File: src/rtl/seq_div_ctrl.sv
// Sequential unsigned restoring divider controller: one quotient bit per cycle,
// driving an external shared combinational subtractor through sub_a/sub_b.
module seq_div_ctrl #(
  parameter int WIDTH = 16
) (
  input  logic             clk,
  input  logic             reset,
  input  logic             start,
  input  logic [WIDTH-1:0] dividend,
  input  logic [WIDTH-1:0] divisor,
  output logic             busy,
  output logic             done,
  output logic             div_zero,
  output logic [WIDTH-1:0] quotient,
  output logic [WIDTH-1:0] remainder,
  output logic [WIDTH-1:0] sub_a,
  output logic [WIDTH-1:0] sub_b,
  input  logic [WIDTH-1:0] sub_diff,
  input  logic             sub_cout
);

  localparam int CNT_W = (WIDTH > 2) ? $clog2(WIDTH) : 1;

  typedef enum logic [1:0] {
    S_IDLE = 2'd0,
    S_RUN  = 2'd1,
    S_DONE = 2'd2
  } state_t;

  state_t             r_state;
  state_t             w_next_state;
  logic [WIDTH-1:0]   r_r;
  logic [WIDTH-1:0]   r_q;
  logic [WIDTH-1:0]   r_d;
  logic [CNT_W-1:0]   r_cnt;
  logic               r_div_zero;
  logic [WIDTH-1:0]   r_quot;
  logic [WIDTH-1:0]   r_rem;

  logic [WIDTH-1:0]   w_sub_a;
  logic [WIDTH-1:0]   w_sub_b;
  logic               w_accept;
  logic [WIDTH-1:0]   w_r_nxt;
  logic [WIDTH-1:0]   w_q_nxt;

  always_comb begin
    w_next_state = r_state;
    w_sub_a      = '0;
    w_sub_b      = '0;
    w_accept     = 1'b0;
    w_r_nxt      = r_r;
    w_q_nxt      = r_q;
    case (r_state)
      S_IDLE: begin
        if (start) begin
          w_next_state = (divisor != '0) ? S_RUN : S_DONE;
        end
      end
      S_RUN: begin
        // A set R MSB means the shifted trial is >= 2^WIDTH, so it always exceeds D.
        w_sub_a  = {r_r[WIDTH-2:0], r_q[WIDTH-1]};
        w_sub_b  = r_d;
        w_accept = sub_cout | r_r[WIDTH-1];
        w_r_nxt  = w_accept ? sub_diff : w_sub_a;
        w_q_nxt  = {r_q[WIDTH-2:0], w_accept};
        if (r_cnt == '0) begin
          w_next_state = S_DONE;
        end
      end
      S_DONE: begin
        w_next_state = S_IDLE;
      end
      default: begin
        w_next_state = S_IDLE;
      end
    endcase
  end

  always_ff @(posedge clk) begin
    if (reset) begin
      r_state    <= S_IDLE;
      r_r        <= '0;
      r_q        <= '0;
      r_d        <= '0;
      r_cnt      <= '0;
      r_div_zero <= 1'b0;
      r_quot     <= '0;
      r_rem      <= '0;
    end else begin
      r_state <= w_next_state;
      case (r_state)
        S_IDLE: begin
          if (start) begin
            if (divisor != '0) begin
              r_q        <= dividend;
              r_d        <= divisor;
              r_r        <= '0;
              r_cnt      <= CNT_W'(WIDTH - 1);
              r_div_zero <= 1'b0;
            end else begin
              r_quot     <= '1;
              r_rem      <= dividend;
              r_div_zero <= 1'b1;
            end
          end
        end
        S_RUN: begin
          r_r <= w_r_nxt;
          r_q <= w_q_nxt;
          if (r_cnt == '0) begin
            r_quot <= w_q_nxt;
            r_rem  <= w_r_nxt;
          end else begin
            r_cnt <= r_cnt - 1'b1;
          end
        end
        default: begin
        end
      endcase
    end
  end

  assign busy      = (r_state == S_RUN);
  assign done      = (r_state == S_DONE);
  assign div_zero  = r_div_zero;
  assign quotient  = r_quot;
  assign remainder = r_rem;
  assign sub_a     = w_sub_a;
  assign sub_b     = w_sub_b;

endmodule
File: config.mk
export PLATFORM = ihp-sg13g2
export DESIGN_NAME = seq_div_ctrl
export DESIGN_NICKNAME = d
export VERILOG_FILES = /design/src/rtl/seq_div_ctrl.sv
export SDC_FILE = /design/constraint.sdc
export NUM_CORES = 1
export LEC_CHECK = 0
export ABC_AREA = 1
export BUFFER_PORTS_ARGS = -buffer_cell sg13g2_buf_2
export CAP_MARGIN = 20
export CORE_ASPECT_RATIO = 2
export CORE_MARGIN = 17
export CORE_UTILIZATION = 45
export CTS_CLUSTER_SIZE = 8
export DETAILED_ROUTE_END_ITERATION = 10
export PLACE_DENSITY = 0.69
export SLEW_MARGIN = 10
export SYNTH_ARGS = -nofsm -noshare
export SYNTH_HDL_FRONTEND = slang
export SYNTH_SLANG_ARGS = --single-unit
File: constraint.sdc
create_clock -name clk -period 1.45 [get_ports clk]
set_input_delay 0.0725 -clock clk [delete_from_list [all_inputs] [get_ports clk]]
set_output_delay 0.0725 -clock clk [all_outputs]
set_load 0.03 [all_outputs]
==> summary.txt, run 1 <==
Routing
  • Via-per-instance ratio: 5.277
  • # DRC: 0
  • Routed WL per cell: about 23 um
  • Post-Route WL: approximately 19000 um
  • Post-DRT Antenna Nets: 0
  • DRT iter0 DRCs: around 220
  • Via Count: between 4k and 5k
  • TritonRoute pass-1 iters: 4

Power
  • PwrDens: approximately 640 nW/um^2
  • Peak VDD IR: around 0.0085 V
  • Lkg Pwr: ~500 nW

Finish
  • Finished Core Util: between 60% and 70%
  • Ant. Diodes: 0
  • Nets: about 900
  • Post-Layout Cell Count: 852
  • Layout overhead on the synthesized area: 34.70%
  • Ratio of cells with drive above 1 in the final layout: 20.66%

Floorplan
  • Die area: ~29000 um^2
  • Row Count: 50
  • Starting density of the core: 46.02%
  • Io pins: around 120
  • Chip height: 226.2 um
  • Core box area: ~18000 um^2
  • DIE WIDTH: about 130 um
  • N_taps: 0

Flow run
  • Max Cap Violations: 0

Status
  • Failing checks: max-fanout violations
  • Status: complete, but fails checks

Synthesis
  • Synth unique cells: 22
  • Top_reg_cell synth: dfrbpq_1
  • Yosys top cell by area: dfrbpq_1
  • Most frequent cell after synthesis: dfrbpq_1
  • Synth warnings: 1
  • Mapped Cells: 583
  • Syn Area/Cell: 14.25 um^2
  • Area contributors post-synth: dfrbpq_1, o21ai_1, nor2_1
  • Post-synth top area share: between 50% and 60%
  • Synth Register Bits: just under 90
  • Post-synth top cells: dfrbpq_1, nor2_1, nand2_1, inv_1, o21ai_1
  • Register area share after synthesis: 51.30%
  • Syn Std Cell Area: between 8000 and 9000 um^2

Clock tree
  • Skew-Pair Late Insertion Delay: ~0.3 ns
  • Clock transition at path regs: approximately 0.030 ns
  • Longest Clk Path Bufs: 2
  • CTS tree: built
  • Clock Tree Root: buf_8
  • CTS H-tree lvls: 4
  • Clock sinks: 87
  • Inserted Clock Buffers: 17

Worst setup path
  • Worst setup SP type: flip-flop
  • CP peak stage delay: ~0.23 ns
  • Critical setup path kind: flip-flop to output port
  • Crit. End Element: output port
  • Largest delay contributor family on the critical path: buffers and inverters
  • Endpoint arrival time on the critical path: between 1 and 1.5 ns
  • Crit-path slowest cell: dfrbpq_1
  • Data required, critical path: between 1 and 1.5 ns
  • Most Frequent Cell on Critical Path: buf_2
  • Bufs and invs on worst path: 5
  • Worst-path fanout max: 8
  • Worst-path cell chain: nand2_2 > buf_4 > buf_2 > buf_2 > buf_2 > nor2_1 > buf_2

Global route
  • Overall Global Routing Usage: a little under a tenth
  • Largest net degree at the start of global routing: 17
  • Vias in the first global route: about 4.4k
  • Total gr overflow: 0
  • First-pass GRT wire length: between 30000 and 40000 um
  • Initial antenna violation count: 0

Hold path
  • Hold Path Class: primary input to flip-flop

Timing
  • Period utilisation layout: between 90% and 100%
  • Worst slew pin tran: approximately 0.21 ns
  • Count of final hold-check violations: 0
  • Fin. max-slew vios: 0
  • Min Tclk post-route: roughly 1.3 ns
  • Fmax achieved: approximately 740 MHz
  • Max-fanout violation count: 1
  • Slew HR: between 90% and 100%
  • Worst Hold Slack: 0.01725 ns
  • Clock Skew: 0.007302 ns
  • Final setup fails: 0

Place
  • Cells after DPL: about 810
  • GPL Wtd Cong: between 0.5 and 0.6
  • IO buf count: between 100 and 150
  • Post-DP HPWL: 15890 um
report_power, final:
group	internal [mW]	total [mW]	switching [mW]
Clock	1.67	2.43	0.757
Sequential	3.56	3.63	0.0779
Combinational	0.408	1.06	0.653
Total	5.63	7.12	1.49
repair_timing:
action | CTS | global route
gates resized for setup | 2 | 5
pin swaps | 1 | 1
cloned | 0 | 0
endpoints found under the setup margin | 9 | 29
hold endpoints to repair | 14 | 0
hold buffers | 14 | 0
setup buffers | 0 | 3
layout make-up:
type / instances / area [um^2]
clock buffer: 17 / 749.3
fill: 966 / 6862
clock inverter: 9 / 48.99
sequential: 87 / 4262
multi-input combinational: 383 / 3286
tie: 87 / 631.4
timing repair buffer: 194 / 1794
inverter: 75 / 419.1
logic make-up (layout without fill, tap and decap cells):
logic type	count (synthesis)	count (layout)	synth area share [%]
buffers and inverters	112	295	9.107
other	1	87	0.08736
AOI/OAI and AO/OA	128	128	13.98
DFF	87	87	51.30
and+or+nand+nor	255	255	25.53
worst paths after layout:
path	from	end	slack (ns)	cells after the start
setup / recovery	r_state[0]$_SDFFE_PP0P_	sub_a[6]	0.11	7
hold / removal	divisor[1]	r_d[1]$_SDFFE_PP0P_	0.02	3
setup reg to reg	r_state[1]$_SDFFE_PP0P_	quotient[1]$_SDFFE_PP0P_	0.11	10
hold reg to reg	quotient[3]$_SDFFE_PP0P_	quotient[3]$_SDFFE_PP0P_	0.29	2
through the flow:
step | area (um^2) | TNS [ns] | power (mW) | setup WS (ns)
finish | 11190 | 0 | 7.122 | 0.1057
global placement | 10120 | 0 | 4.664 | 0.1995
global route | 11190 | -0.01499 | 7.380 | -0.008401
detailed placement | 10120 | 0 | 4.690 | 0.1690
CTS | 11160 | 0 | 7.161 | 0.002632
floorplan | 8932 | 0 | 4.333 | 0.2977
layer usage:
metal	wire [um]	vias up	GRT usage [%]
Metal4	1089	0	0.6418
Metal3	7504	153	12.21
Metal2	10780	1983	26.17
Metal5	0	-	0
Metal1	-	2360	-
worst reg2reg max path, stage by stage, from the launching register on:
cell and delay, ns:
dfrbpq_1 0.21, inv_4 0.04, nand2_2 0.04, buf_1 0.12
inv_4 0.06, o21ai_1 0.06, buf_1 0.17, nand2_1 0.14
buf_1 0.17, o21ai_1 0.15, a21oi_1 0.05
registers in the layout, indices dropped and copies added (netlist names):
name       count
quotient      16
r_d           16
r_q           16
r_r           16
remainder     16
r_cnt          4
r_state        2
div_zero       1
cells in the final DEF, fill, tap and decap left out:
cell / count
nor2_1: 81
nor3_1: 1
nor2_2: 2
o21ai_1: 69
dlygate4sd3_1: 14
buf_2: 131
buf_4: 3
tiehi: 87
nor2b_2: 3
nor2b_1: 31
nand4_1: 1
and2_1: 1
buf_8: 1
inv_1: 82
nand2b_1: 3
nand3_1: 38
a21oi_1: 59
inv_4: 2
nand2_2: 5
buf_16: 16
buf_1: 46
nand2b_2: 13
nand2_1: 76
dfrbpq_1: 87
Power figures use the tool's default switching activity.
==> run 2, diff against run 1 <==
--- a/config.mk
+++ b/config.mk
@@ -6,5 +6,4 @@
 export NUM_CORES = 1
 export LEC_CHECK = 0
-export ABC_AREA = 1
 export BUFFER_PORTS_ARGS = -buffer_cell sg13g2_buf_2
 export CAP_MARGIN = 20
==> constraint.sdc (replaced) <==
create_clock -name clk -period 1.45 [get_ports clk]
set_input_delay 0.0725 -clock clk [delete_from_list [all_inputs] [get_ports clk]]
set_output_delay 0.0725 -clock clk [all_outputs]
set_load 0.02 [all_outputs]
==> run 2 against run 1 <==
Effect of this change: the run still ends with max-fanout violations unresolved; sequential power is 4% lower; die area is the same; first-iteration DRC count up 20%; wire length up 3.5%; flip-flop and latch count is the same; sequential share of layout area fell by 0.67 points; clock-buffer cell count unchanged; combinational power shrank 33%; register-to-register slack improved by 0.06 ns; via count down 3.4%; critical path type is now primary input to flip-flop; largest cell class unchanged; highest routed layer is now Metal5.
==> summary.txt, run 2 <==
Status
  • Status: complete, but fails checks
  • Failing checks: max-fanout violations

Timing
  • Setup ws final: 0.03834 ns (-0.06735 ns)
  • Fin. max-slew vios: 0 (unchanged)
  • Count of final hold-check violations: 0 (unchanged)
  • Max-fanout violation count: 1 (unchanged)
  • Period utilisation layout: 97.36% (+4.6 points)
  • Clock Skew: 0.008638 ns (+0.001336 ns)
  • Fmax achieved: 708.4 MHz (-4.8%)
  • RSZ-0062 raised after global routing: yes
  • Final setup fails: 0 (unchanged)
  • Min Tclk post-route: 1.412 ns (+0.06735 ns)
  • Slew HR: 81.36% (-10 points)
  • Worst slew pin tran: 0.4673 ns (+0.2548 ns)

Worst setup path
  • Crit. End Element: flip-flop
  • Data required, critical path: 1.62 ns (+0.24 ns)
  • Worst-path fanout max: 8 (unchanged)
  • Endpoint arrival time on the critical path: 1.58 ns (+0.31 ns)
  • R2R Path Start: r_r[15]$_SDFFE_PP0P_
  • Worst Reg-to-Reg Cells: 6 (-4)
  • Worst setup SP type: primary input
  • Reg-to-reg endpoint: remainder[2]$_SDFFE_PP0P_
  • R2R setup slack: 0.17 ns (+0.06 ns)
  • Critical setup path kind: primary input to flip-flop

Synthesis
  • Syn Area/Cell: 16.75 um^2 (+18%)
  • Register area share after synthesis: 51.31% (about the same)
  • Synth unique cells: 28 (+27%)
  • Syn Std Cell Area: 8308 um^2 (unchanged)
  • Synth warnings: 1 (unchanged)
  • Post-synth top cells: nand2_1, dfrbpq_1, a21oi_1, nor2_1, and2_1
  • Top_reg_cell synth: dfrbpq_1
  • Mapped Cells: 496 (-15%)
  • Post-synth top area share: 51.31% (about the same)
  • Most frequent cell after synthesis: nand2_1
  • Area contributors post-synth: dfrbpq_1, nand2_1, mux2_1
  • Yosys top cell by area: dfrbpq_1
  • Synth Register Bits: 87 (unchanged)

Finish
  • Most common cell after layout, fill and taps aside: buf_2
  • Ratio of cells with drive above 1 in the final layout: 23.69% (+3.0 points)
  • Ant. Diodes: 0 (unchanged)
  • Post-Layout Cell Count: 781 (-8.3%)
  • Nets: 826 (-7.9%)
  • Area occupied by multi-input gates: 3545 um^2 (+7.9%)
  • Fill count: 941 (-2.6%)
  • Layout overhead on the synthesized area: 37.13%
  • Register area: 4262 um^2 (unchanged)
  • Highest-count cells in the layout ignoring fill and taps: buf_2, nand2_1, dfrbpq_1, tiehi, a21oi_1

Clock tree
  • Clock transition at path regs: 0.03 ns (about the same)
  • Longest Clk Path Bufs: 2 (unchanged)
  • Inserted Clock Buffers: 17 (unchanged)
  • CTS tree: built
  • CTS H-tree lvls: 4 (unchanged)
  • Clock Tree Root: buf_8
  • Clock sinks: 87 (unchanged)
  • Skew-Pair Late Insertion Delay: 0.30 ns (about the same)

Hold path
  • Hold Path Sink: r_q[8]$_SDFFE_PP0P_
  • Hold Path Class: primary input to flip-flop
  • HP Start: dividend[8]
  • Hold Path Cell Cnt: 3 (unchanged)

Global route
  • Largest net degree at the start of global routing: 17 (unchanged)
  • Total gr overflow: 0 (unchanged)
  • Overall Global Routing Usage: 9.627% (+0.37 points)
  • Initial antenna violation count: 0 (unchanged)
  • First-pass GRT wire length: 31090 um (+3.4%)
  • Vias in the first global route: 4448 (+0.43%)

Routing
  • Post-DRT Antenna Nets: 0 (unchanged)
  • Via Count: 4343 (-3.4%)
  • Routed WL per cell: 25.68 um (+13%)
  • Via-per-instance ratio: 5.561 (+5.4%)
  • Post-Route WL: 20060 um (+3.5%)
  • DRT iter0 DRCs: 259 (+20%)
  • TritonRoute pass-1 iters: 4 (unchanged)
  • # DRC: 0 (unchanged)

Floorplan
  • Die area: 29420 um^2 (unchanged)
  • N_taps: 0 (unchanged)
  • Row Count: 50 (unchanged)
  • Chip height: 226.2 um (unchanged)
  • Starting density of the core: 46.02% (unchanged)
  • Io pins: 119 (unchanged)
  • Core box area: 18050 um^2 (unchanged)
  • DIE WIDTH: 130.1 um (unchanged)

Power
  • Peak VDD IR: 0.007373 V (-13%)
  • Lkg Pwr: 491.2 nW (-1.3%)
  • Pwr Total: 6.637 mW (-6.8%)
  • PwrDens: 582.5 nW/um^2 (-8.5%)

Place
  • Post-DP HPWL: 15980 um (+0.56%)
  • IO buf count: 118 (unchanged)
  • Cells after DPL: 726 (-10%)
  • Pre-CTS worst setup slack: 0.06986 ns (-0.09917 ns)
  • GPL Wtd Cong: 0.5519 (-3.5%)

Flow run
  • Max Cap Violations: 0 (unchanged)
-- run 2: cell families after synthesis --
logic type,after synthesis,share of synthesized area (%)
AOI/OAI and AO/OA,124,15.21
buffers and inverters,46,6.094
DFF,87,51.31
muxes,32,6.989
other,1,0.08737
and+or+nand+nor,206,20.31
-- run 2: layout make-up --
class,instances,area share [%]
timing repair buffer,215,18.67
sequential,87,37.41
clock inverter,9,0.4300
inverter,4,0.2548
clock buffer,17,6.577
multi-input combinational,362,31.12
tie,87,5.542
-- run 2: per-layer routing --
layer,vias to the layer above,track usage (%),part of all wire (%),wire [um]
Metal1,2228,-,-,-
Metal2,1963,27.89,58,11560
Metal3,146,12.01,37,7437
Metal4,6,0.9467,5.2,1048
Metal5,-,0,0.035,7
-- run 2: worst max path at each step --
stage | from | end | slack [ns] | cells after the start
detailed placement | divisor[3] | r_q[13]$_SDFFE_PP0P_ | 0.07 | 8
CTS | divisor[3] | r_q[13]$_SDFFE_PP0P_ | 0.02 | 9
finish | divisor[3] | r_r[8]$_SDFFE_PP0P_ | 0.04 | 9
global placement | divisor[3] | r_q[13]$_SDFFE_PP0P_ | 0.11 | 8
floorplan | r_cnt[0]$_SDFFE_PP0P_ | remainder[10]$_SDFFE_PP0P_ | 0.35 | 8
global route | divisor[3] | r_q[7]$_SDFFE_PP0P_ | -0.01 | 10
-- run 2: stage by stage --
| step | setup TNS, ns | utilization [%] | hold WS, ns | area (um^2) |
|---|---|---|---|---|
| 3_3_place_gp | 0 | 55.99 | 0.2486 | 10110 |
| 3_5_place_dp | 0 | 55.99 | 0.2524 | 10110 |
| 2_1_floorplan | 0 | - | 0.1783 | 8932 |
| 5_1_grt | -0.04943 | 63.11 | 0.01143 | 11390 |
| 4_1_cts | 0 | 62.96 | 0.003526 | 11370 |
| 6_report | 0 | 63.11 | 0.01652 | 11390 |
-- run 2: critical path: stages --
cell	delay (ns)
dlygate4sd3_1	0.37
buf_2	0.09
nor4_2	0.24
nand4_1	0.16
buf_2	0.12
a21oi_2	0.09
buf_1	0.22
a22oi_1	0.12
nor2_1	0.09
-- run 2: what timing repair did --
action / 4_1_cts / 5_1_grt
pin swaps: 0 / 1
setup buffers: 0 / 1
endpoints found under the setup margin: 1 / 78
hold endpoints to repair: 28 / 0
gates resized for setup: 2 / 6
hold buffers: 28 / 0
-- run 2: report_power, final --
group | switching (mW) | internal [mW]
Sequential | 0.0610 | 3.41
Combinational | 0.406 | 0.309
Clock | 0.777 | 1.67
Total | 1.24 | 5.39
==> run 3, diff against run 2 <==
CORE_MARGIN = 20   (was 17)
PLACE_DENSITY = 0.75   (was 0.69)
==> run 3 against run 2 <==
Effect of this change: sequential power about the same; combinational power up 0.8%; clock power about the same; clock-buffer cell count unchanged; utilization decreased by 0.050 points; worst hold slack lost 0.0029 ns; register-to-register slack about the same; maximum frequency grew 1.7%; design area is essentially flat; the run still ends with max-fanout violations unresolved; critical path depth fell by 1.
==> summary.txt, run 3 (synthesis results as in run 2) <==
Status
  • Status: complete, but fails checks
  • Failing checks: max-fanout violations

Global route
  • Largest net degree at the start of global routing: 17 (unchanged)
  • Total gr overflow: 0 (unchanged)
  • Vias in the first global route: 4226 (-5.0%)
  • Overall Global Routing Usage: 8.861% (-0.77 points)
  • Initial antenna violation count: 0 (unchanged)
  • First-pass GRT wire length: 30130 um (-3.1%)

Worst setup path
  • Endpoint arrival time on the critical path: 1.55 ns (-0.03 ns)
  • Crit. End Element: flip-flop
  • Critical setup path kind: primary input to flip-flop
  • CP peak stage delay: 0.37 ns (about the same)
  • Most Frequent Cell on Critical Path: buf_2
  • Largest delay contributor family on the critical path: simple AND/OR/NAND/NOR gates
  • R2R Path Start: r_cnt[0]$_SDFFE_PP0P_
  • Worst Reg-to-Reg Cells: 6 (unchanged)
  • Data required, critical path: 1.62 ns (about the same)
  • Worst setup SP type: primary input
  • Worst-path fanout max: 8 (unchanged)
  • Worst-path cell chain: dlygate4sd3_1 > buf_2 > nor4_2 > and4_1 > and2_2 > buf_2 > o21ai_1 > a21oi_1
  • Reg-to-reg endpoint: quotient[8]$_SDFFE_PP0P_
  • Crit-path slowest cell: dlygate4sd3_1
  • R2R setup slack: 0.17 ns (about the same)
  • Bufs and invs on worst path: 3 (-1)

Power
  • Net Sw Frac: 18.46% (-0.28 points)
  • Combinational power share: 10.9% (about the same)
  • Lkg Pwr: 494.7 nW (+0.71%)
  • PwrDens: 581.7 nW/um^2 (-0.15%)
  • Pint: 5.399 mW (+0.11%)
  • Clock network power share: 36.6% (-0.3 points)
  • Register share of total power: 52.5% (about the same)
  • Net Switching: 1.222 mW (-1.7%)
  • Peak VDD IR: 0.005795 V (-21%)
  • Pwr Total: 6.621 mW (-0.23%)

Timing
  • Setup TNS: 0 ns (unchanged)
  • Final setup fails: 0 (unchanged)
  • Fmax achieved: 720.5 MHz (+1.7%)
  • Worst Hold Slack: 0.01363 ns (-0.002899 ns)
  • Clock Skew: 0.003543 ns (-0.005095 ns)
  • RSZ-0062 raised after global routing: no
  • Min Tclk post-route: 1.388 ns (-0.02364 ns)
  • Worst slew pin tran: 0.2547 ns (-0.2126 ns)
  • Max-fanout violation count: 1 (unchanged)
  • Fin. max-slew vios: 0 (unchanged)
  • Period utilisation layout: 95.73% (-1.6 points)
  • Count of final hold-check violations: 0 (unchanged)
  • Slew HR: 89.84% (+8.5 points)

Place
  • GPL Wtd Cong: 0.5420 (-1.8%)
  • IO buf count: 118 (unchanged)
  • Cell Area, Placed: 10060 um^2 (-0.43%)
  • Post-DP HPWL: 16350 um (+2.3%)

Routing
  • Post-Route WL: 20180 um (+0.61%)
  • Routed WL per cell: 25.87 um (+0.74%)
  • # DRC: 0 (unchanged)
  • DRT iter0 DRCs: 262 (+1.2%)
  • Via Count: 4349 (+0.14%)
  • Via-per-instance ratio: 5.576 (+0.27%)
  • Post-DRT Antenna Nets: 0 (unchanged)
  • TritonRoute pass-1 iters: 4 (unchanged)

Clock tree
  • Inserted Clock Buffers: 17 (unchanged)
  • CTS H-tree lvls: 4 (unchanged)
  • Skew-Pair Late Insertion Delay: 0.30 ns (about the same)
  • Clock sinks: 87 (unchanged)
  • Longest Clk Path Bufs: 2 (unchanged)
  • Clock Tree Root: buf_8
  • CTS tree: built
  • Clock transition at path regs: 0.03 ns (about the same)

Floorplan
  • Row Count: 50 (unchanged)
  • Die area: 31590 um^2 (+7.4%)
  • DIE WIDTH: 136.1 um (+4.6%)
  • N_taps: 0 (unchanged)
  • Starting density of the core: 46.02% (unchanged)
  • Io pins: 119 (unchanged)
  • Core box area: 18050 um^2 (unchanged)
  • Chip height: 232.2 um (+2.7%)

Finish
  • Highest-count cells in the layout ignoring fill and taps: buf_2, nand2_1, tiehi
  • Area occupied by multi-input gates: 3540 um^2 (-0.15%)
  • Register area: 4264 um^2 (about the same)
  • Layout overhead on the synthesized area: 37.02% (about the same)
  • Finished Cell Area: 11380 um^2 (about the same)
  • Ratio of cells with drive above 1 in the final layout: 23.46% (-0.23 points)
  • Most common cell after layout, fill and taps aside: buf_2
  • Nets: 825 (-0.12%)
  • Ant. Diodes: 0 (unchanged)
  • Fill count: 918 (-2.4%)

Hold path
  • Hold Path Class: primary input to flip-flop
  • Hold Path Cell Cnt: 3 (unchanged)
  • Hold Path Sink: r_q[3]$_SDFFE_PP0P_
  • HP Start: dividend[3]

Flow run
  • Max Cap Violations: 0 (unchanged)
[run 3: area by class of cell]
type	count	share of cell area, %
Clock buffer	17	6.583
Inverter	4	0.2550
Tie cell	87	5.547
Timing Repair Buffer	214	18.63
Sequential cell	87	37.46
Clock inverter	9	0.4303
Multi-Input combinational cell	362	31.10
[run 3: worst max-delay path by stage]
stage	start	end	slack, ns	cells past startpoint
6_report	divisor[8]	quotient[8]$_SDFFE_PP0P_	0.06	8
5_1_grt	divisor[2]	quotient[8]$_SDFFE_PP0P_	0.005	8
4_1_cts	r_state[1]$_SDFFE_PP0P_	sub_b[9]	0.02	7
3_5_place_dp	divisor[3]	r_q[11]$_SDFFE_PP0P_	-0.03	8
3_3_place_gp	divisor[3]	r_q[13]$_SDFFE_PP0P_	0.08	8
2_1_floorplan	r_cnt[0]$_SDFFE_PP0P_	remainder[10]$_SDFFE_PP0P_	0.35	8
[run 3: timing repair]
item                                    4_1_cts  5_1_grt
hold buffers                                 27        1
pin swaps                                     0        1
endpoints found under the setup margin       21       48
setup buffers                                 1        2
gates resized for setup                       2        7
endpoints found under the hold margin        27        1
[run 3: metal layers]
metal | routed length [um] | track usage (%)
Metal2 | 11730 | 25.07
Metal3 | 7397 | 11.22
Metal4 | 1042 | 0.5918
Metal5 | 9 | 0
[run 3: worst min-delay path, delay by kind of cell]
kind            cells  cell delay (ns)
simple gates        1             0.04
compound gates      1             0.08
buf+inv             1             0.08
[run 3: power groups by stage]
stage               clock (mW)  sequential [mW]  combinational [mW]
floorplan                    0             3.50               0.424
global placement             0             3.50               0.636
detailed placement           0             3.50               0.654
CTS                       2.47             3.47               0.703
global route              2.56             3.48               0.788
finish                    2.43             3.47               0.721
[run 3: per-stage QoR]
stage          util [%]  setup WS (ns)  instances
2_1_floorplan         -         0.3543        582
3_3_place_gp      55.75        0.08364        723
3_5_place_dp      55.75       -0.03284        723
4_1_cts           62.69        0.01606        777
5_1_grt           63.06       0.005496        780
6_report          63.06        0.06198        780
